This run uses the IHP SG13G2 PDK with a modified .lib file. The gates' delay, capacitance and power values were changed, so the results differ from those of the original IHP SG13G2. The other PDK files (.lef, .gds, wire RC) are unchanged.

$ cat src/rtl/lane_merge_4to1.sv
// lane_merge_4to1: four byte lanes, each buffered in a small FIFO, merged
// round-robin onto one registered output at one byte per clock.
// Optional feature macro: IDLE_BYTE_EN (drive 8'hBC on data_out while idle).
module lane_merge_4to1 #(
    parameter int unsigned DW    = 8,
    parameter int unsigned DEPTH = 4
) (
    input  logic          clk_4f,
    input  logic          reset,
    input  logic [DW-1:0] data_0,
    input  logic [DW-1:0] data_1,
    input  logic [DW-1:0] data_2,
    input  logic [DW-1:0] data_3,
    input  logic          valid_0,
    input  logic          valid_1,
    input  logic          valid_2,
    input  logic          valid_3,
    output logic [DW-1:0] data_out,
    output logic          valid_out,
    output logic          full_0,
    output logic          full_1,
    output logic          full_2,
    output logic          full_3,
    output logic          overflow_0,
    output logic          overflow_1,
    output logic          overflow_2,
    output logic          overflow_3,
    output logic          idle_out
);

    localparam int unsigned AW = $clog2(DEPTH);
    localparam int unsigned CW = AW + 1;
`ifdef IDLE_BYTE_EN
    localparam logic [DW-1:0] IDLE_DATA = DW'(8'hBC);
`else
    localparam logic [DW-1:0] IDLE_DATA = '0;
`endif

    typedef enum logic [1:0] {
        ST_IDLE   = 2'd0,
        ST_ACTIVE = 2'd1,
        ST_DRAIN  = 2'd2
    } state_t;

    logic [DW-1:0] r_mem [4][DEPTH];
    logic [AW-1:0] r_wptr [4];
    logic [AW-1:0] r_rptr [4];
    logic [CW-1:0] r_count [4];
    logic [3:0]    r_ovf;
    logic [1:0]    r_rr;
    logic [DW-1:0] r_data_out;
    logic          r_valid_out;
    logic          r_idle;
    state_t        r_state;

    logic [DW-1:0] w_data [4];
    logic [3:0]    w_valid;
    logic [3:0]    w_full;
    logic [3:0]    w_push;
    logic [3:0]    w_pop;
    logic          w_any_push;
    logic          w_all_empty;
    logic          w_grant_vld;
    logic [1:0]    w_grant;

    assign w_data[0] = data_0;
    assign w_data[1] = data_1;
    assign w_data[2] = data_2;
    assign w_data[3] = data_3;
    assign w_valid   = {valid_3, valid_2, valid_1, valid_0};

    // Per-lane full flags and accepted pushes (a push into a full lane is dropped).
    always_comb begin
        w_full      = '0;
        w_push      = '0;
        w_all_empty = 1'b1;
        for (int k = 0; k < 4; k++) begin
            w_full[k] = (r_count[k] == CW'(DEPTH));
            w_push[k] = w_valid[k] && !w_full[k];
            if (r_count[k] != '0) begin
                w_all_empty = 1'b0;
            end
        end
        w_any_push = |w_push;
    end

    // Round-robin search from r_rr; descending loop so the nearest lane wins.
    always_comb begin
        logic [1:0] v_idx;
        v_idx       = r_rr;
        w_grant_vld = 1'b0;
        w_grant     = r_rr;
        w_pop       = '0;
        for (int i = 3; i >= 0; i--) begin
            v_idx = r_rr + 2'(i);
            if (r_count[v_idx] != '0) begin
                w_grant_vld = 1'b1;
                w_grant     = v_idx;
            end
        end
        for (int k = 0; k < 4; k++) begin
            w_pop[k] = w_grant_vld && (w_grant == 2'(k));
        end
    end

    // Lane storage; contents need no reset since counts gate every read.
    always_ff @(posedge clk_4f) begin
        for (int k = 0; k < 4; k++) begin
            if (w_push[k]) begin
                r_mem[k][r_wptr[k]] <= w_data[k];
            end
        end
    end

    // FIFO pointers, counts and sticky overflow flags.
    always_ff @(posedge clk_4f or negedge reset) begin
        if (!reset) begin
            for (int k = 0; k < 4; k++) begin
                r_wptr[k]  <= '0;
                r_rptr[k]  <= '0;
                r_count[k] <= '0;
            end
            r_ovf <= '0;
        end else begin
            for (int k = 0; k < 4; k++) begin
                if (w_push[k]) begin
                    r_wptr[k] <= r_wptr[k] + AW'(1);
                end
                if (w_pop[k]) begin
                    r_rptr[k] <= r_rptr[k] + AW'(1);
                end
                r_count[k] <= r_count[k] + CW'(w_push[k]) - CW'(w_pop[k]);
                if (w_valid[k] && w_full[k]) begin
                    r_ovf[k] <= 1'b1;
                end
            end
        end
    end

    // Output register and arbiter pointer.
    always_ff @(posedge clk_4f or negedge reset) begin
        if (!reset) begin
            r_data_out  <= IDLE_DATA;
            r_valid_out <= 1'b0;
            r_rr        <= '0;
        end else if (w_grant_vld) begin
            r_data_out  <= r_mem[w_grant][r_rptr[w_grant]];
            r_valid_out <= 1'b1;
            r_rr        <= w_grant + 2'd1;
        end else begin
            r_valid_out <= 1'b0;
`ifdef IDLE_BYTE_EN
            r_data_out  <= IDLE_DATA;
`endif
        end
    end

    // Activity FSM; idle flag is registered alongside the state.
    always_ff @(posedge clk_4f or negedge reset) begin
        if (!reset) begin
            r_state <= ST_IDLE;
            r_idle  <= 1'b1;
        end else begin
            case (r_state)
                ST_IDLE: begin
                    if (w_any_push) begin
                        r_state <= ST_ACTIVE;
                        r_idle  <= 1'b0;
                    end
                end
                ST_ACTIVE: begin
                    if (w_all_empty && !w_any_push) begin
                        r_state <= ST_DRAIN;
                    end
                end
                ST_DRAIN: begin
                    if (w_any_push) begin
                        r_state <= ST_ACTIVE;
                    end else begin
                        r_state <= ST_IDLE;
                        r_idle  <= 1'b1;
                    end
                end
                default: begin
                    r_state <= ST_IDLE;
                    r_idle  <= 1'b1;
                end
            endcase
        end
    end

    assign data_out   = r_data_out;
    assign valid_out  = r_valid_out;
    assign idle_out   = r_idle;
    assign full_0     = w_full[0];
    assign full_1     = w_full[1];
    assign full_2     = w_full[2];
    assign full_3     = w_full[3];
    assign overflow_0 = r_ovf[0];
    assign overflow_1 = r_ovf[1];
    assign overflow_2 = r_ovf[2];
    assign overflow_3 = r_ovf[3];

endmodule

$ cat config.mk
export PLATFORM = ihp-sg13g2
export DESIGN_NAME = lane_merge_4to1
export DESIGN_NICKNAME = d
export VERILOG_FILES = /design/src/rtl/lane_merge_4to1.sv
export SDC_FILE = /design/constraint.sdc
export NUM_CORES = 1
export LEC_CHECK = 0
export ABC_AREA = 1
export BUFFER_PORTS_ARGS = -buffer_cell sg13g2_buf_2
export CAP_MARGIN = 20
export CORE_MARGIN = 22
export CORE_UTILIZATION = 59
export CTS_CLUSTER_DIAMETER = 60
export DETAILED_ROUTE_END_ITERATION = 16
export GPL_ROUTABILITY_DRIVEN = 0
export LIB_FILES = /design/modified/sg13g2_stdcell_typ_1p20V_25C.lib
export PLACE_DENSITY = 0.8
export SLEW_MARGIN = 5
export SYNTH_ARGS = -nofsm -noshare
export SYNTH_HDL_FRONTEND = slang
export SYNTH_SLANG_ARGS = --single-unit
$ cat constraint.sdc
create_clock -name clk_4f -period 2.82 [get_ports clk_4f]
set_clock_uncertainty 0.15 [all_clocks]
set_input_delay 0.846 -clock clk_4f [delete_from_list [all_inputs] [get_ports clk_4f]]
set_output_delay 0.846 -clock clk_4f [all_outputs]
set_load 0.02 [all_outputs]
$ cat ihp-sg13g2_excerpts/config.mk
# Excerpt of ihp-sg13g2/config.mk
# A value set with ?= is a default, which the design's own settings replace.
export DONT_USE_CELLS += \
sg13g2_lgcp_1 \
sg13g2_sighold \
sg13g2_slgcp_1 \
sg13g2_dfrbp_2
export CORE_MARGIN ?= 17.5
export PLACE_DENSITY ?= 0.65
export MIN_ROUTING_LAYER    ?= Metal2
export MAX_ROUTING_LAYER    ?= Metal5
$ cat ihp-sg13g2_excerpts/tech.lef
# Excerpt of ihp-sg13g2/lef/sg13g2_tech.lef
LAYER Metal2
  TYPE ROUTING ;
  DIRECTION VERTICAL ;
  PITCH 0.48 ;
  WIDTH 0.20 ;
END Metal2
LAYER Metal3
  TYPE ROUTING ;
  DIRECTION HORIZONTAL ;
  PITCH 0.42 ;
  WIDTH 0.20 ;
END Metal3
LAYER Metal4
  TYPE ROUTING ;
  DIRECTION VERTICAL ;
  PITCH 0.48 ;
  WIDTH 0.20 ;
END Metal4
LAYER Metal5
  TYPE ROUTING ;
  DIRECTION HORIZONTAL ;
  PITCH 0.42 ;
  WIDTH 0.20 ;
END Metal5
# Excerpt of ihp-sg13g2/lef/sg13g2_stdcell.lef
SITE CoreSite
  CLASS CORE ;
  SIZE 0.48 BY 3.78 ;
END CoreSite
$ cat ihp-sg13g2_excerpts/setRC.tcl
# Excerpt of ihp-sg13g2/setRC.tcl
# Resistance in kohm and capacitance in pF, per um of wire. Final timing uses extracted values instead.
set_layer_rc -layer Metal2 -resistance 2.53519E-03 -capacitance 1.69121E-04
set_layer_rc -layer Metal3 -resistance 1.54329E-03 -capacitance 1.82832E-04
set_layer_rc -layer Metal4 -resistance 6.31424E-04 -capacitance 1.66454E-04
set_layer_rc -layer Metal5 -resistance 6.84051E-04 -capacitance 8.57431E-05
set_wire_rc -signal -resistance 2.07259E-03 -capacitance 1.73072E-04
set_wire_rc -clock -resistance 2.48603E-03 -capacitance 1.44812E-04
$ cat ihp-sg13g2_excerpts/modified/cells.lib
/* modified .lib: these are not the original PDK's values */
/* An excerpt, not the whole library; the values are the modified ones that the flow read. It holds,
   for a selection of cell families, the type with the most total area after synthesis of run 1. It
   also covers part of the worst setup path after synthesis of run 1. Some of that path's arcs have
   their delay table, with only the index points near the path's slews and loads. Of an arc's
   conditions, only those that set its delay on the path are kept. Further tables are examples, with
   their first few index points only. Everything else is left out. */
/* /design/modified/sg13g2_stdcell_typ_1p20V_25C.lib (modified) */
library (sg13g2_stdcell_typ_1p20V_25C) {
  delay_model : table_lookup;
  capacitive_load_unit (1,pf);
  leakage_power_unit : "1pW";
  time_unit : "1ns";
  voltage_unit : "1V";
  input_threshold_pct_fall : 50;
  input_threshold_pct_rise : 50;
  nom_voltage : 1.2;
  output_threshold_pct_fall : 50;
  output_threshold_pct_rise : 50;
  slew_lower_threshold_pct_fall : 20;
  slew_lower_threshold_pct_rise : 20;
  slew_upper_threshold_pct_fall : 80;
  slew_upper_threshold_pct_rise : 80;
  power_lut_template (POWER_7x7ds1) {
    variable_1 : input_transition_time;
    variable_2 : total_output_net_capacitance;
  }
  lu_table_template (TIMING_DELAY_7x7ds1) {
    variable_1 : input_net_transition;
    variable_2 : total_output_net_capacitance;
  }
  power_lut_template (passive_POWER_7x1ds1) {
    variable_1 : input_transition_time;
  }
  cell (sg13g2_a21oi_1) {
    area : 9.072;
    cell_leakage_power : 133.938;
    pin (Y) {
      direction : "output";
      function : "!((A1*A2)+B1)";
      timing () {
        related_pin : "A1";
        timing_sense : negative_unate;
        timing_type : combinational;
        cell_rise (TIMING_DELAY_7x7ds1) {
          index_1 ("0.0186, 0.0966, 0.174");
          index_2 ("0.001, 0.0234, 0.039");
          values ( \
            "0.0567613, 0.216231, 0.325171", \
            "0.0879038, 0.255506, 0.364959", \
            "0.104951, 0.288527, 0.399373" \
          );
        }
      }
    }
    pin (A1) {
      direction : "input";
      capacitance : 0.00424963;
    }
    pin (A2) {
      direction : "input";
      capacitance : 0.00429978;
    }
    pin (B1) {
      direction : "input";
      capacitance : 0.00405839;
    }
  }
  cell (sg13g2_buf_1) {
    area : 7.2576;
    cell_leakage_power : 93.7694;
    pin (X) {
      direction : "output";
      function : "A";
      timing () {
        related_pin : "A";
        timing_sense : positive_unate;
        timing_type : combinational;
        cell_rise (TIMING_DELAY_7x7ds1) {
          index_1 ("0.3294, 0.6408, 1.263");
          index_2 ("0.0234, 0.039, 0.0648");
          values ( \
            "0.190542, 0.231415, 0.298729", \
            "0.234068, 0.27459, 0.341819", \
            "0.296262, 0.336711, 0.403403" \
          );
        }
      }
    }
    pin (A) {
      direction : "input";
      capacitance : 0.00269343;
    }
  }
  cell (sg13g2_dfrbpq_1) {
    area : 48.9888;
    cell_leakage_power : 403.308;
    pin (Q) {
      direction : "output";
      function : "IQ";
      timing () {
        related_pin : "CLK";
        timing_sense : non_unate;
        timing_type : rising_edge;
        cell_rise (TIMING_DELAY_7x7ds1) {
          index_1 ("0.0186, 0.0966, 0.174");
          index_2 ("0.001, 0.0234, 0.039");
          values ( \
            "0.148496, 0.210478, 0.251628", \
            "0.184189, 0.246717, 0.287977", \
            "0.208574, 0.270987, 0.312237" \
          );
        }
      }
    }
    pin (CLK) {
      direction : "input";
      capacitance : 0.00357289;
      internal_power () {
        rise_power (passive_POWER_7x1ds1) {
          index_1 ("0.0186, 0.0966");
          values ( \
            "0.00916884, 0.00884821" \
          );
        }
      }
    }
    pin (D) {
      direction : "input";
      capacitance : 0.00183131;
    }
    pin (RESET_B) {
      direction : "input";
      capacitance : 0.00656179;
    }
    ff (IQ,IQN) {
      clear : "RESET_B'";
      clocked_on : "CLK";
      next_state : "D";
    }
  }
  cell (sg13g2_inv_1) {
    area : 5.4432;
    cell_leakage_power : 56.7029;
    pin (Y) {
      direction : "output";
      function : "!(A)";
      timing () {
        related_pin : "A";
        timing_sense : negative_unate;
        timing_type : combinational;
        cell_fall (TIMING_DELAY_7x7ds1) {
          index_1 ("0.0966, 0.174, 0.3294");
          index_2 ("0.001, 0.0234, 0.039");
          values ( \
            "0.0547642, 0.162633, 0.214565", \
            "0.0695614, 0.209615, 0.270717", \
            "0.088276, 0.279919, 0.358742" \
          );
        }
      }
    }
    pin (A) {
      direction : "input";
      capacitance : 0.00392841;
    }
  }
  cell (sg13g2_mux2_1) {
    area : 18.144;
    cell_leakage_power : 310.387;
    pin (X) {
      direction : "output";
      function : "(!S*A0)+(S*A1)";
      timing () {
        related_pin : "S";
        timing_sense : negative_unate;
        timing_type : combinational;
        when : "(A0 * !A1)";
        cell_fall (TIMING_DELAY_7x7ds1) {
          index_1 ("0.0966, 0.174");
          index_2 ("0.001, 0.0234, 0.039");
          values ( \
            "0.292386, 0.404595, 0.466218", \
            "0.328552, 0.44056, 0.502437" \
          );
        }
      }
    }
    pin (A0) {
      direction : "input";
      capacitance : 0.00311422;
    }
    pin (A1) {
      direction : "input";
      capacitance : 0.00323076;
    }
    pin (S) {
      direction : "input";
      capacitance : 0.00565635;
    }
  }
  cell (sg13g2_nand2_1) {
    area : 7.2576;
    cell_leakage_power : 56.0595;
    pin (Y) {
      direction : "output";
      function : "!(A*B)";
      timing () {
        related_pin : "A";
        timing_sense : negative_unate;
        timing_type : combinational;
        cell_rise (TIMING_DELAY_7x7ds1) {
          index_1 ("0.0186, 0.0966, 0.174");
          index_2 ("0.001, 0.0234, 0.039");
          values ( \
            "0.0349857, 0.133765, 0.200348", \
            "0.0673066, 0.19945, 0.268408", \
            "0.0834361, 0.251494, 0.328688" \
          );
        }
      }
    }
    pin (A) {
      direction : "input";
      capacitance : 0.00386715;
    }
    pin (B) {
      direction : "input";
      capacitance : 0.00399068;
    }
  }
  cell (sg13g2_nor2_1) {
    area : 7.2576;
    cell_leakage_power : 58.8757;
    pin (Y) {
      direction : "output";
      function : "!(A+B)";
      internal_power () {
        related_pin : "B";
        rise_power (POWER_7x7ds1) {
          index_1 ("0.0186, 0.0966");
          index_2 ("0.001, 0.0234");
          values ( \
            "0.00120234, 0.00142722", \
            "0.00115744, 0.00129088" \
          );
        }
      }
    }
    pin (A) {
      direction : "input";
      capacitance : 0.00279743;
    }
    pin (B) {
      direction : "input";
      capacitance : 0.00268554;
    }
  }
  cell (sg13g2_nor2b_1) {
    area : 9.072;
    pin (Y) {
      direction : "output";
      function : "!(A+!B_N)";
      timing () {
        related_pin : "B_N";
        timing_sense : positive_unate;
        timing_type : combinational;
        cell_rise (TIMING_DELAY_7x7ds1) {
          index_1 ("0.0186, 0.0966");
          index_2 ("0.001, 0.0234");
          values ( \
            "0.0913011, 0.258063", \
            "0.133895, 0.300971" \
          );
        }
      }
    }
    pin (A) {
      direction : "input";
      capacitance : 0.0026896;
    }
    pin (B_N) {
      direction : "input";
      capacitance : 0.00208466;
    }
  }
  cell (sg13g2_o21ai_1) {
    area : 9.072;
    cell_leakage_power : 131.706;
    pin (Y) {
      direction : "output";
      function : "!((A1+A2)*B1)";
      timing () {
        related_pin : "A1";
        timing_sense : negative_unate;
        timing_type : combinational;
        cell_rise (TIMING_DELAY_7x7ds1) {
          index_1 ("0.0186, 0.0966, 0.174");
          index_2 ("0.001, 0.0234");
          values ( \
            "0.0761993, 0.254935", \
            "0.108697, 0.291876", \
            "0.129828, 0.323492" \
          );
        }
      }
      internal_power () {
        related_pin : "B1";
        rise_power (POWER_7x7ds1) {
          index_1 ("0.0186, 0.0966, 0.174");
          index_2 ("0.001, 0.0234");
          values ( \
            "0.00163983, 0.00213711", \
            "0.00149133, 0.00190857", \
            "0.0016349, 0.0017685" \
          );
        }
      }
    }
    pin (A1) {
      direction : "input";
      capacitance : 0.00360756;
    }
    pin (A2) {
      direction : "input";
      capacitance : 0.00357444;
    }
    pin (B1) {
      direction : "input";
      capacitance : 0.0034343;
    }
  }
  cell (sg13g2_tiehi) {
    area : 7.2576;
    cell_leakage_power : 70.26;
    pin (L_HI) {
      direction : "output";
      function : "1";
    }
  }
  cell (sg13g2_xnor2_1) {
    area : 14.5152;
    cell_leakage_power : 185.029;
    pin (Y) {
      direction : "output";
      function : "!(A^B)";
      timing () {
        related_pin : "A";
        timing_sense : non_unate;
        timing_type : combinational;
        cell_rise (TIMING_DELAY_7x7ds1) {
          index_1 ("0.0186, 0.0966");
          index_2 ("0.001, 0.0234, 0.039");
          values ( \
            "0.0598357, 0.205057, 0.303982", \
            "0.0901316, 0.240441, 0.339767" \
          );
        }
      }
    }
    pin (A) {
      direction : "input";
      capacitance : 0.00562179;
    }
    pin (B) {
      direction : "input";
      capacitance : 0.00508831;
    }
  }
}
Results with the modified .lib:
* Yosys cells after proc, flatten, opt, wreduce, memory -nomap -nowiden
Memories as Yosys holds them, arrays and structs flattened.
Index checks and enable logic that the tools add are counted.
** Word-level totals
- Memory bits (writable) :: 128
- Input port bits :: 38
- Memories kept :: 1
- Output and inout port bits :: 18
- Flip-flop bits (word level) :: 46
- Word-level logic and storage cells :: 168
** Memory list
- r_mem :: depth 4, width 32, read ports 1, clocked after memory_dff 0, write ports 4, RTL line 45 : logic [DW-1:0] r_mem [4][DEPTH];
** Cells by class
- Equality and inequality tests :: 12
- Muxes and demuxes :: 54
- $add $sub $neg :: 20
- Bitwise operators :: 11
- $lt $le $gt $ge :: 14
- Reduce and logical (&&, ||, !) cells :: 35
** Operators by type and width (count)
- 32-bit two-way mux :: 4
- 8-bit demux with 2-bit select :: 4
- 8-bit two-way mux :: 6
- 3-bit greater-or-equal comparator, second input constant :: 10
- 2-bit inverter with 3-bit output :: 10
- 3-bit binary-select mux with 2-bit select :: 4
- 3-bit two-way mux :: 8
- 3-bit nonzero test :: 8
- 2-bit by 1-bit adder with 2-bit output, second input constant :: 10
- 1-bit logical AND :: 17
- 8-bit binary-select mux with 2-bit select :: 1
- 1-bit two-way mux :: 16
- 2-bit two-way mux :: 8
- 3-bit by 1-bit adder with 3-bit output :: 4
- 3-bit equality test, second input constant :: 4
- 3-bit by 1-bit less-than comparator with 1-bit output, second input constant :: 4
- 3-bit by 1-bit subtractor with 3-bit output :: 4
- 2-bit equality test, second input constant :: 3
- 2-bit inequality test, second input constant :: 3
- 2-bit case mux with 3 select lines :: 1
- 1-bit logical NOT :: 5
- 2-bit adder, second input constant :: 2
- 2-bit binary-select mux with 2-bit select :: 1
- 2-bit by 1-bit equality test with 1-bit output, second input constant :: 2
- 6 further kinds :: 7

* Longest topological paths before layout
Gate-level depths: netlist of run 1.
- Word-level depth :: 18
- Mapped depth :: 22
- Mapped depth without buffers :: 18

* Least setup slack after synthesis of run 1
Ideal clock, no wire load.
- Path type :: input port to flip-flop
- From :: input valid_0
- To :: memory r_mem[0][21] (netlist name)
- Required time :: 2546 ps
- Buffers on the path :: 1
- Data arrival time :: 2147 ps
- Library setup time :: 124 ps
- Cell stages on the path :: 5
- Slack :: 400 ps
- Path through :: nor2b_1 -> inv_1 -> nor3_1 -> buf_1 -> mux2_1
** RTL lines
- from (decl) :: RTL line 14 : input logic valid_0,
- to (decl) :: RTL line 45

* Final worst setup path of run 1
- From :: register r_count[10] (netlist name)
- To :: register r_data_out[4], in the netlist data_out[4]
** Between the ends
- Longest elaborated chain between the ends :: 16
- Elaborated cells on any way between the ends :: 33
- Those cells by class :: mux: 26; bitwise: 2; reduce/logical: 4; memory: 1
** Ends and longest elaborated chain
- from (decl) :: RTL line 48 : logic [CW-1:0] r_count [4];
- from (signal, indexed assignment) :: RTL line 132 : r_count[k] <= r_count[k] + CW'(w_push[k]) - CW'(w_pop[k]);
- 3-bit binary-select mux with 2-bit select :: RTL line 96 : if (r_count[v_idx] != '0) begin
- 3-bit two-way mux (not written as such) (2 in series) :: RTL line 96
- 3-bit nonzero test :: RTL line 96
- 2-bit two-way mux (4 in series) :: RTL line 96
- 2-bit inverter with 3-bit output (not written as such) :: RTL line 147 : r_data_out <= r_mem[w_grant][r_rptr[w_grant]];
- 2-bit binary-select mux with 2-bit select :: RTL line 147
- 2-bit two-way mux (not written as such) (2 in series) :: RTL line 147
- 2-bit inverter with 3-bit output (not written as such) :: RTL line 147
- 8-bit binary-select mux with 2-bit select :: RTL line 147
- 8-bit two-way mux (not written as such) (2 in series) :: RTL line 147
- to (signal assigned) :: RTL line 147
- to (decl) :: RTL line 51 : logic [DW-1:0] r_data_out;
Several ways; a longest one is shown, not always the timed one. The select of a mux whose other input is x is not followed.
A chain may end at the register's enable or synchronous reset.

* Use of the excerpt's cells after synthesis of run 1
** Instances and area
- dfrbpq_1 :: count 174, area of all instances 8524.1 um2
- nor2_1 :: count 169, area of all instances 1226.5 um2
- o21ai_1 :: count 110, area of all instances 997.9 um2
- inv_1 :: count 154, area of all instances 838.3 um2
- nand2_1 :: count 112, area of all instances 812.9 um2
- nor2b_1 :: count 65, area of all instances 589.7 um2
- xnor2_1 :: count 31, area of all instances 450.0 um2
- a21oi_1 :: count 42, area of all instances 381.0 um2
- mux2_1 :: count 17, area of all instances 308.4 um2
- buf_1 :: count 42, area of all instances 304.8 um2
- tiehi :: count 1, area of all instances 7.3 um2
- other types (17) :: count 181, area of all instances 1912.1 um2
- total :: count 1098, area of all instances 16352.9 um2

* Cell delays on the worst setup path before layout of run 1
Ideal clock, no wire load.
** Launch
- Path type :: input port to flip-flop
- Input arrival :: 0.8460 ns
** Arcs
- nor2b_1 :: timing arc B_N->Y, edges rise->rise, input transition 0.0000 ns, fanout 5, load capacitance 0.0199 pF, arc delay 0.2216 ns
- inv_1 :: timing arc A->Y, edges rise->fall, input transition 0.2394 ns, fanout 5, load capacitance 0.0160 pF, arc delay 0.1856 ns
- nor3_1 :: timing arc C->Y, edges fall->rise, input transition 0.1342 ns, fanout 4, load capacitance 0.0198 pF, arc delay 0.3384 ns
- buf_1 :: timing arc A->X, edges rise->rise, input transition 0.3636 ns, fanout 10, load capacitance 0.0375 pF, arc delay 0.2323 ns
- mux2_1 :: timing arc S->X, edges rise->fall, input transition 0.1527 ns, fanout 1, load capacitance 0.0018 pF, arc delay 0.3228 ns
** End of the path
- Data arrival time :: 2.1466 ns
- Required time :: 2.5464 ns
- Slack :: 0.3998 ns

Results with the modified .lib:
==> impl_metrics.toml, run 1 <==
[status]
status = "finished with violations"
violations = "fanout limit"

[clock_tree]
cts_buffers = 49
clock_path_buffers = 3
cts_max_level = 5
clock_latency_ns = 0.39
cts_root_buf = "buf_8"
cts.sinks = 174
cts_tree = "done"
holdBufCountCts = 0
clk_pin_slew_ns = 0.03

[hold_path]
hold_depth = 1
hp-start = "r_state[1]"
hp-class = "flop to flop"
min_to = "r_state[1]"

[synthesis]
netlist_instances = 1098
synth_top_area_share_pct = 52.13
synth_seq_cells = 174
yosys.area.top_type = "dfrbpq_1"
syn_area_mm2 = 0.01635
synth_area_per_cell_um2 = 14.89
yosys.area_share.simple_pct = 24.45
synth.top_cells.by_area = "dfrbpq_1, nor2_1, o21ai_1, inv_1, nor3_1"
synth_compound_area_share_pct = 9.274
ys_seq_area_share_pct = 52.13
synth_mux_area_share_pct = 1.886
synth_ff_type = "dfrbpq_1"
synth-xor-area-share_pct = 3.550
synth_comb_area_leader = "simple AND/OR/NAND/NOR gates"
ys_warn_count = 1
ys_types = 28

[worst_setup_path]
reg2regPathDepth = 20
r2r-end = "data_out[4]"
worstSetupStartpointType = "flop"
cp-end-kind = "flop"
criticalPathCategory = "flop to flop"
critPathArrivalTime_ns = 2.82
crit_fanout = 7
reg2reg_from = "r_count[10]"
rrSetupSlack_ns = 0.11
required_ns = 2.93

[placement]
post-dp-hpwl_um = 26030
place_ws_ns = -0.001196
placement.io_buffers = 55
placed_area_mm2 = 0.01802

[drt]
wl_metal2_um = 16920
drt-total-wl_um = 33610
drt_iter0_markers = 513
dr.pass1.iters = 5
wl_metal3_um = 14720
vias = 7762
wire_per_inst_um = 23.85
wl_metal4_um = 1944
drc = 0
dr.max_layer_used = "Metal5"
ant_nets = 0
via_per_inst = 5.509

[global_routing]
grt_pass1_vias = 7611
antenna_found_initial = 0
grt_pass1_wl_um = 50150
gr-total-overflow = 0
grtUsageTotal_pct = 9.915
grt_start_max_net_pins = 17

[timing]
drv_fanout = 1
max_clock_freq_mhz = 368.8
maxSlewViolCount = 0
max_slew.worst_pin.slew_ns = 0.5040
hold_viol = 0
period_needed_ns = 2.712
setup_viol = 0
setup_ws_ns = 0.1083
tns_ns = 0
slew_headroom_pct = 79.90
post-route-period-util_pct = 96.16

[die]
die_x_um = 210.5
core_mm2 = 0.02699
io_pins = 56
die_area_mm2 = 0.04430
num_rows = 43
fp.dieH_um = 210.5
start_util_pct = 60.58
n_tap_cell = 0

[cells_and_area]
fillers = 1189
fin_util_pct = 73.82
layout_commonest_cell = "dfrbpq_1"
most-common-layout-cells = "dfrbpq_1, inv_1, nor2_1, tiehi"
fin_area_mm2 = 0.01993
drive_above_1_share_pct = 14.12
antenna_cells = 0
syn2layout_area_growth_pct = 21.86
fin_nets = 1435

[run]
drv_cap = 0
[cell type report]
class | count | area (um2) | area share [%]
clock inverter | 14 | 76.20 | 0.3824
timing repair buffer | 180 | 1533 | 7.694
sequential | 174 | 8526 | 42.78
tie | 128 | 929.0 | 4.662
inverter | 159 | 878.2 | 4.407
multi-input combinational | 705 | 6481 | 32.52
clock buffer | 49 | 1504 | 7.548
[critical path, stage by stage, from the launching register on]
cell	delay, ns
dfrbpq_1	0.24
nor2_1	0.12
nor2b_2	0.21
nor2_2	0.10
nor2b_2	0.10
nor2_2	0.10
nor2_2	0.09
nand2b_1	0.16
nand2_2	0.15
buf_2	0.12
nand2_2	0.15
nor2_1	0.13
nor2_1	0.08
inv_1	0.08
nor2b_2	0.06
buf_4	0.09
buf_2	0.09
o21ai_1	0.05
o21ai_1	0.13
nor2b_1	0.13
nor2b_1	0.06
[metrics by stage]
stage                     hold slack, ns  instances
final                             0.1042       1409
after global routing              0.1241       1409
after CTS                         0.1025       1392
after detailed placement         0.09575       1327
after global placement           0.09061       1327
after floorplan                  0.08016       1225
[logic make-up after synthesis]
kind of cell / count (synthesis)
and+or+nand+nor: 484
buffers and inverters: 218
DFF: 174
AOI/OAI and AO/OA: 164
xor gates and xnor gates: 40
muxes: 17
other: 1
[worst max path at each step]
| stage | slack [ns] | startpoint | end |
|---|---|---|---|
| 2_1_floorplan | 0.40 | valid_0 | r_mem[0][21] |
| 3_3_place_gp | 0.03 | r_rr[0] | data_out[0] |
| 3_5_place_dp | -0.001 | r_rr[0] | data_out[6] |
| 4_1_cts | -0.02 | r_rr[0] | r_count[8] |
| 5_1_grt | -0.10 | r_rr[0] | data_out[4] |
| 6_report | 0.11 | r_count[10] | data_out[4] |
[cell usage after synthesis, types with 3 or more instances]
cell and n:
a21oi_1 42, xor2_1 9, inv_2 4, nor3_2 6, xnor2_1 31, nor2b_1 65
inv_1 154, nor2_1 169, nand2_1 112, mux2_1 17, nand2_2 7, a22oi_1 8
nor2b_2 3, o21ai_1 110, nand2b_1 9, nor2_2 20, buf_4 4, dfrbpq_1 174
nor3_1 90, buf_1 42, buf_2 9, buf_8 4, a21o_1 4
[layer usage]
layer   global-route usage, %  vias to the layer above
Metal5                      0                        -
Metal3                  15.86                      270
Metal1                      -                     4065
Metal4                 0.1696                        4
Metal2                  24.60                     3423
[timing repair]
item / in CTS / in global routing
endpoints found under the setup margin: 8 / 16
pin swaps: 2 / 13
hold endpoints to repair: 0 / 0
resized for setup: 3 / 40
setup buffers: 2 / 17
[registers in the layout (all words and copies together), names as in the netlist]
| name | flops |
|---|---|
| data_out | 8 |
| idle_out | 1 |
| r_rr | 2 |
| r_ovf | 4 |
| r_count | 12 |
| r_mem | 128 |
| r_rptr | 8 |
| r_state | 2 |
| valid_out | 1 |
| r_wptr | 8 |
Power of run 1 is left out: the tool's default activity adds up to more than one toggle a clock period on the data nets, which glitch-free logic cannot reach.
==> inputs of run 2 (changes only) <==
BUFFER_PORTS_ARGS = default   (was -buffer_cell sg13g2_buf_2)
DONT_BUFFER_PORTS = 1   (was default)
PLACE_DENSITY = 0.78   (was 0.8)
RECOVER_POWER = 100   (was default)
SLEW_MARGIN = 20   (was 5)
Results with the modified .lib:
==> run 2 against run 1 <==
Against the previous run:
- the run still ends with fanout limit unresolved
- clock-buffer cell count is the same
- critical path depth grew 1
- wire length grew 0.68%
- global-route usage grew 0.18 points
- final cell count shrank 4.0%
- first-iteration DRC count shrank 0.39%
- non-clock buffer count shrank 57
- register-to-register slack lost 0.06 ns
- critical path type unchanged
- critical endpoint is now data_out[0]
==> impl_metrics.toml, run 2 (synthesis gave the netlist of run 1 again) <==
[status]
status = "finished with violations"
violations = "fanout limit"

[timing]
maxSlewViolCount = 0
setup_ws_ns = 0.04832
max_clock_freq_mhz = 360.8
whs_ns = 0.09611
max_slew.worst_pin.slew_ns = 0.5290
period_needed_ns = 2.772
slew_headroom_pct = 78.90
tns_ns = 0
drv_fanout = 1
hold_viol = 0
setup_viol = 0
post-route-period-util_pct = 98.29

[drt]
ant_nets = 0
wire_per_inst_um = 25.03
drt-total-wl_um = 33840
via_per_inst = 5.538
wl_metal2_um = 17070
wl_metal3_um = 15160
drc = 0
drt_iter0_markers = 511
wl_metal4_um = 1575
dr.max_layer_used = "Metal5"
vias = 7487
dr.pass1.iters = 5

[die]
die_area_mm2 = 0.04430
start_util_pct = 60.58
fp.dieH_um = 210.5
core_mm2 = 0.02699
num_rows = 43
io_pins = 56
die_x_um = 210.5
n_tap_cell = 0

[cells_and_area]
drive_above_1_share_pct = 9.615
syn2layout_area_growth_pct = 18.43
largest_register_ffs = 128
most-common-layout-cells = "dfrbpq_1, inv_1, nor2_1, tiehi"
fin_nets = 1378
layout_commonest_cell = "dfrbpq_1"
fillers = 1248
layoutNonFillerInstCount = 1352
antenna_cells = 0

[global_routing]
grt_pass1_vias = 7416
gr-total-overflow = 0
grtUsageTotal_pct = 10.09
grt_start_max_net_pins = 47
antenna_found_initial = 0
grt_pass1_wl_um = 50430

[hold_path]
hp-class = "flop to flop"
hold_depth = 1
hp-start = "r_state[1]"
min_to = "r_state[1]"

[clock_tree]
cts_max_level = 5
clock_path_buffers = 3
cts_tree = "done"
cts.sinks = 174
cts_root_buf = "buf_8"
clk_pin_slew_ns = 0.03
clock_latency_ns = 0.38
cts_buffers = 49

[placement]
placement.io_buffers = 0
dp_cells = 1267
place_ws_ns = 0.04215
post-dp-hpwl_um = 26210

[worst_setup_path]
r2r-end = "data_out[0]"
reg2reg_from = "r_rr[0]"
worstSetupStartpointType = "flop"
rrSetupSlack_ns = 0.05
required_ns = 2.93
reg2regPathDepth = 21
cp-end-kind = "flop"
critPathArrivalTime_ns = 2.88
crit_fanout = 8
criticalPathCategory = "flop to flop"

[run]
drv_cap = 0
## run 2: cell types whose count changed in the layout (fill, tap and decap cells not counted)
cell / before / now
buf_8: 36 / 35
nor2_1: 162 / 163
buf_2: 82 / 18
nor2_2: 27 / 26
buf_1: 91 / 99
nor2b_2: 9 / 6
nor2b_1: 59 / 62
## run 2: cell type report
class                           count  area, um2  area share (%)
Sequential cell                   174       8526           44.02
Multi-Input combinational cell    705       6467           33.39
Clock buffer                       49       1504           7.767
Timing Repair Buffer              123      987.0           5.096
Tie cell                          128      929.0           4.797
Inverter                          159      878.2           4.534
Clock inverter                     14      76.20          0.3935
## run 2: repair_timing
action / in CTS / in global routing
gates resized for setup: 2 / 30
hold buffers: 0 / 0
endpoints found under the setup margin: 3 / 15
endpoints found under the hold margin: 0 / 0
gates cloned: 0 / 0
setup buffers: 1 / 21
pin swaps: 1 / 13
## run 2: how the worst max path moves through the flow
stage,from,endpoint,slack [ns],depth (start not counted)
after floorplan,valid_0,r_mem[0][21],0.40,5
after global placement,r_rr[0],data_out[4],0.11,18
final,r_rr[0],data_out[0],0.05,21
after CTS,r_rr[0],r_count[5],0.06,17
after global routing,r_count[7],r_count[5],-0.07,18
after detailed placement,r_rr[0],data_out[6],0.04,17
## run 2: worst max-delay path: stages, from the launching register on
cell,delay [ns]
dfrbpq_2,0.21
buf_4,0.13
nand2_1,0.11
nor2_2,0.10
nor2_2,0.09
nor2b_2,0.12
nor2_2,0.10
nor2_2,0.08
nand2b_1,0.20
nand2_2,0.13
buf_8,0.10
buf_8,0.07
buf_2,0.10
buf_1,0.12
nor3_1,0.08
nor2_1,0.14
inv_1,0.13
nor2b_1,0.10
nor2_1,0.06
o21ai_1,0.11
nor2b_1,0.16
nor2b_1,0.06
## run 2: through the flow
step                      cell area (um2)  util [%]
after floorplan                     17270         -
after detailed placement            17490     64.79
after global routing                19370     71.74
after global placement              17490     64.79
final                               19370     71.74
after CTS                           19090     70.70
## run 2: metal layers
layer,vias up,global-route usage (%)
Metal3,220,16.28
Metal2,3326,24.84
Metal5,-,0
Metal4,7,0.1996
Metal1,3934,-
Power of run 2 is left out for the same reason.
==> inputs of run 3 (changes only) <==
ABC_AREA = default   (was 1)
MAX_ROUTING_LAYER = Metal4   (was default)
Results with the modified .lib:
==> run 3 against run 2 <==
Against the previous run:
- the run still ends with fanout limit unresolved
- register-to-register slack gained 0.05 ns
- sequential share of layout area grew 3.5 points
- worst hold slack gained 0.040 ns
- first-iteration DRC count shrank 28%
- wire length shrank 17%
- non-clock buffer count shrank 48
- flip-flop and latch count is the same
- utilization shrank 1.6 points
- final cell count shrank 33%
- largest cell class unchanged
- synthesized area shrank 6.2%
- fmax grew 1.7%
- via count shrank 23%
==> impl_metrics.toml, run 3 <==
[status]
status = "finished with violations"
violations = "fanout limit"

[drt]
wire_per_inst_um = 30.89
drc = 0
via_per_inst = 6.358
ant_nets = 0
drt-total-wl_um = 28110
drt_iter0_markers = 368
dr.pass1.iters = 4
vias = 5786

[synthesis]
synth.top_cells.by_area = "dfrbpq_1, mux2_1, mux4_1, a21oi_1, and2_1"
synth_top_area_share_pct = 55.58
synth_most_common_cell = "dfrbpq_1"
synth_ff_type = "dfrbpq_1"
ys_warn_count = 1
synth_area_per_cell_um2 = 21.88
synth_commonest_cells = "dfrbpq_1, mux2_1, a21oi_1"
ys_seq_area_share_pct = 55.58
yosys.area.top_type = "dfrbpq_1"
synth_seq_cells = 174
netlist_instances = 701
ys_types = 35
syn_area_mm2 = 0.01534

[global_routing]
grt_start_max_net_pins = 47
grt_pass1_vias = 6029
gr-total-overflow = 0
antenna_found_initial = 0
grt_pass1_wl_um = 43870
grtUsageTotal_pct = 12.62

[cells_and_area]
layout_commonest_cell = "dfrbpq_1"
most-common-layout-cells = "dfrbpq_1, mux2_1, tiehi, a21oi_1, and2_1"
fillers = 1101
drive_above_1_share_pct = 8.462
largest_register_ffs = 128
fin_nets = 936
syn2layout_area_growth_pct = 16.83
layoutNonFillerInstCount = 910
antenna_cells = 0

[worst_setup_path]
critPathArrivalTime_ns = 2.79
startpoint = "r_count[6]"
criticalPathCategory = "flop to flop"
cp-end-kind = "flop"
crit_fanout = 8
reg2reg_from = "r_count[6]"
required_ns = 2.88
worstSetupStartpointType = "flop"

[placement]
placement.io_buffers = 0
dp_cells = 838
post-dp-hpwl_um = 21550

[timing]
max_clock_freq_mhz = 367.0
slew_headroom_pct = 82.60
period_needed_ns = 2.725
max_slew.worst_pin.slew_ns = 0.4363
rsz0062_at_grt = "true"
hold_viol = 0
post-route-period-util_pct = 96.62
maxSlewViolCount = 0
setup_viol = 0
drv_fanout = 1

[clock_tree]
cts.sinks = 174
cts_tree = "done"
cts_buffers = 49
clk_pin_slew_ns = 0.03
cts_root_buf = "buf_8"
cts_max_level = 5
holdBufCountCts = 0
clock_path_buffers = 3
clock_latency_ns = 0.38

[die]
core_mm2 = 0.02553
die_area_mm2 = 0.04212
n_tap_cell = 0
io_pins = 56
num_rows = 42
fp.dieH_um = 205.2
start_util_pct = 60.08
die_x_um = 205.2

[run]
drv_cap = 0

[hold_path]
hp-class = "flop to flop"
hp-start = "r_rptr[7]"
[run 3: cell types whose count changed in the layout (fill, tap and decap cells not counted), sizes merged, moves of 17 or more]
cell / previous run / this run
nor2: 189 / 19
inv: 173 / 27
mux2: 17 / 130
nand2: 119 / 13
o21ai: 110 / 12
nor3: 96 / 17
and2: 0 / 62
nor2b: 68 / 14
buf: 172 / 124
a21oi: 42 / 66
nand3: 1 / 21
mux4: 0 / 17
[run 3: stage by stage]
step	hold WS, ns	cell area, um2	utilization (%)	TNS [ns]	worst slack [ns]
finish	0.1357	17920	70.19	0	0.09535
global route	0.1500	17920	70.19	-0.09119	-0.04644
CTS	0.1404	17850	69.93	0	0.08083
detailed placement	0.1296	16250	63.65	-0.08494	-0.03752
global placement	0.1232	16250	63.65	0	0.1650
floorplan	0.1095	16260	-	0	0.3366
[run 3: kinds of logic (layout without fill, tap and decap cells)]
family,Yosys count,count (layout),share of synthesized area (%)
buffers and inverters,69,151,4.330
AOI/OAI and AO/OA,109,109,7.190
muxes,147,147,19.60
DFF,174,174,55.58
and+or+nand+nor,175,175,10.79
other,1,128,0.04732
xor gates and xnor gates,26,26,2.461
[run 3: critical path, stage by stage (launching register included)]
cell,delay [ns]
dfrbpq_1,0.24
nor3_2,0.30
and3_2,0.42
buf_1,0.10
nand2b_1,0.13
buf_4,0.12
buf_2,0.09
buf_8,0.09
buf_1,0.16
a22oi_1,0.17
mux4_1,0.40
a221oi_1,0.21
[run 3: path summary, 6_finish.rpt]
| kind | to | slack (ns) | depth (start not counted) |
|---|---|---|---|
| worst max-delay path | data_out[1] | 0.1 | 11 |
| worst min-delay path | r_rptr[7] | 0.14 | 1 |
| worst max register to register | data_out[1] | 0.1 | 11 |
| worst min register to register | r_rptr[7] | 0.14 | 1 |
| max in group asynchronous | data_out[7] | 2.04 | 0 |
| min in group asynchronous | r_ovf[2] | 0.43 | 0 |
[run 3: routing by layer]
metal / vias to the layer above / wire (um) / track usage (%)
Metal4: 0 / 664 / 0.2422
Metal2: 2732 / 16160 / 24.58
Metal3: 135 / 11290 / 12.95
Metal1: 2919 / - / -
Metal5: - / 0 / -
[run 3: area by class of cell]
cell class	instances	area (um2)	area share, %
Sequential cell	174	8524	47.57
Multi-Input combinational cell	457	6142	34.28
Clock buffer	49	1504	8.394
Tie cell	128	929.0	5.184
Timing Repair Buffer	75	673.1	3.757
Clock inverter	14	76.20	0.4253
Inverter	13	70.76	0.3949
[run 3: what timing repair did]
action,in CTS,in global routing
setup endpoints to repair,4,11
resized for setup,0,6
setup buffers,2,7
hold endpoints to repair,0,0
pin swaps,1,7
Power of run 3 is left out for the same reason.
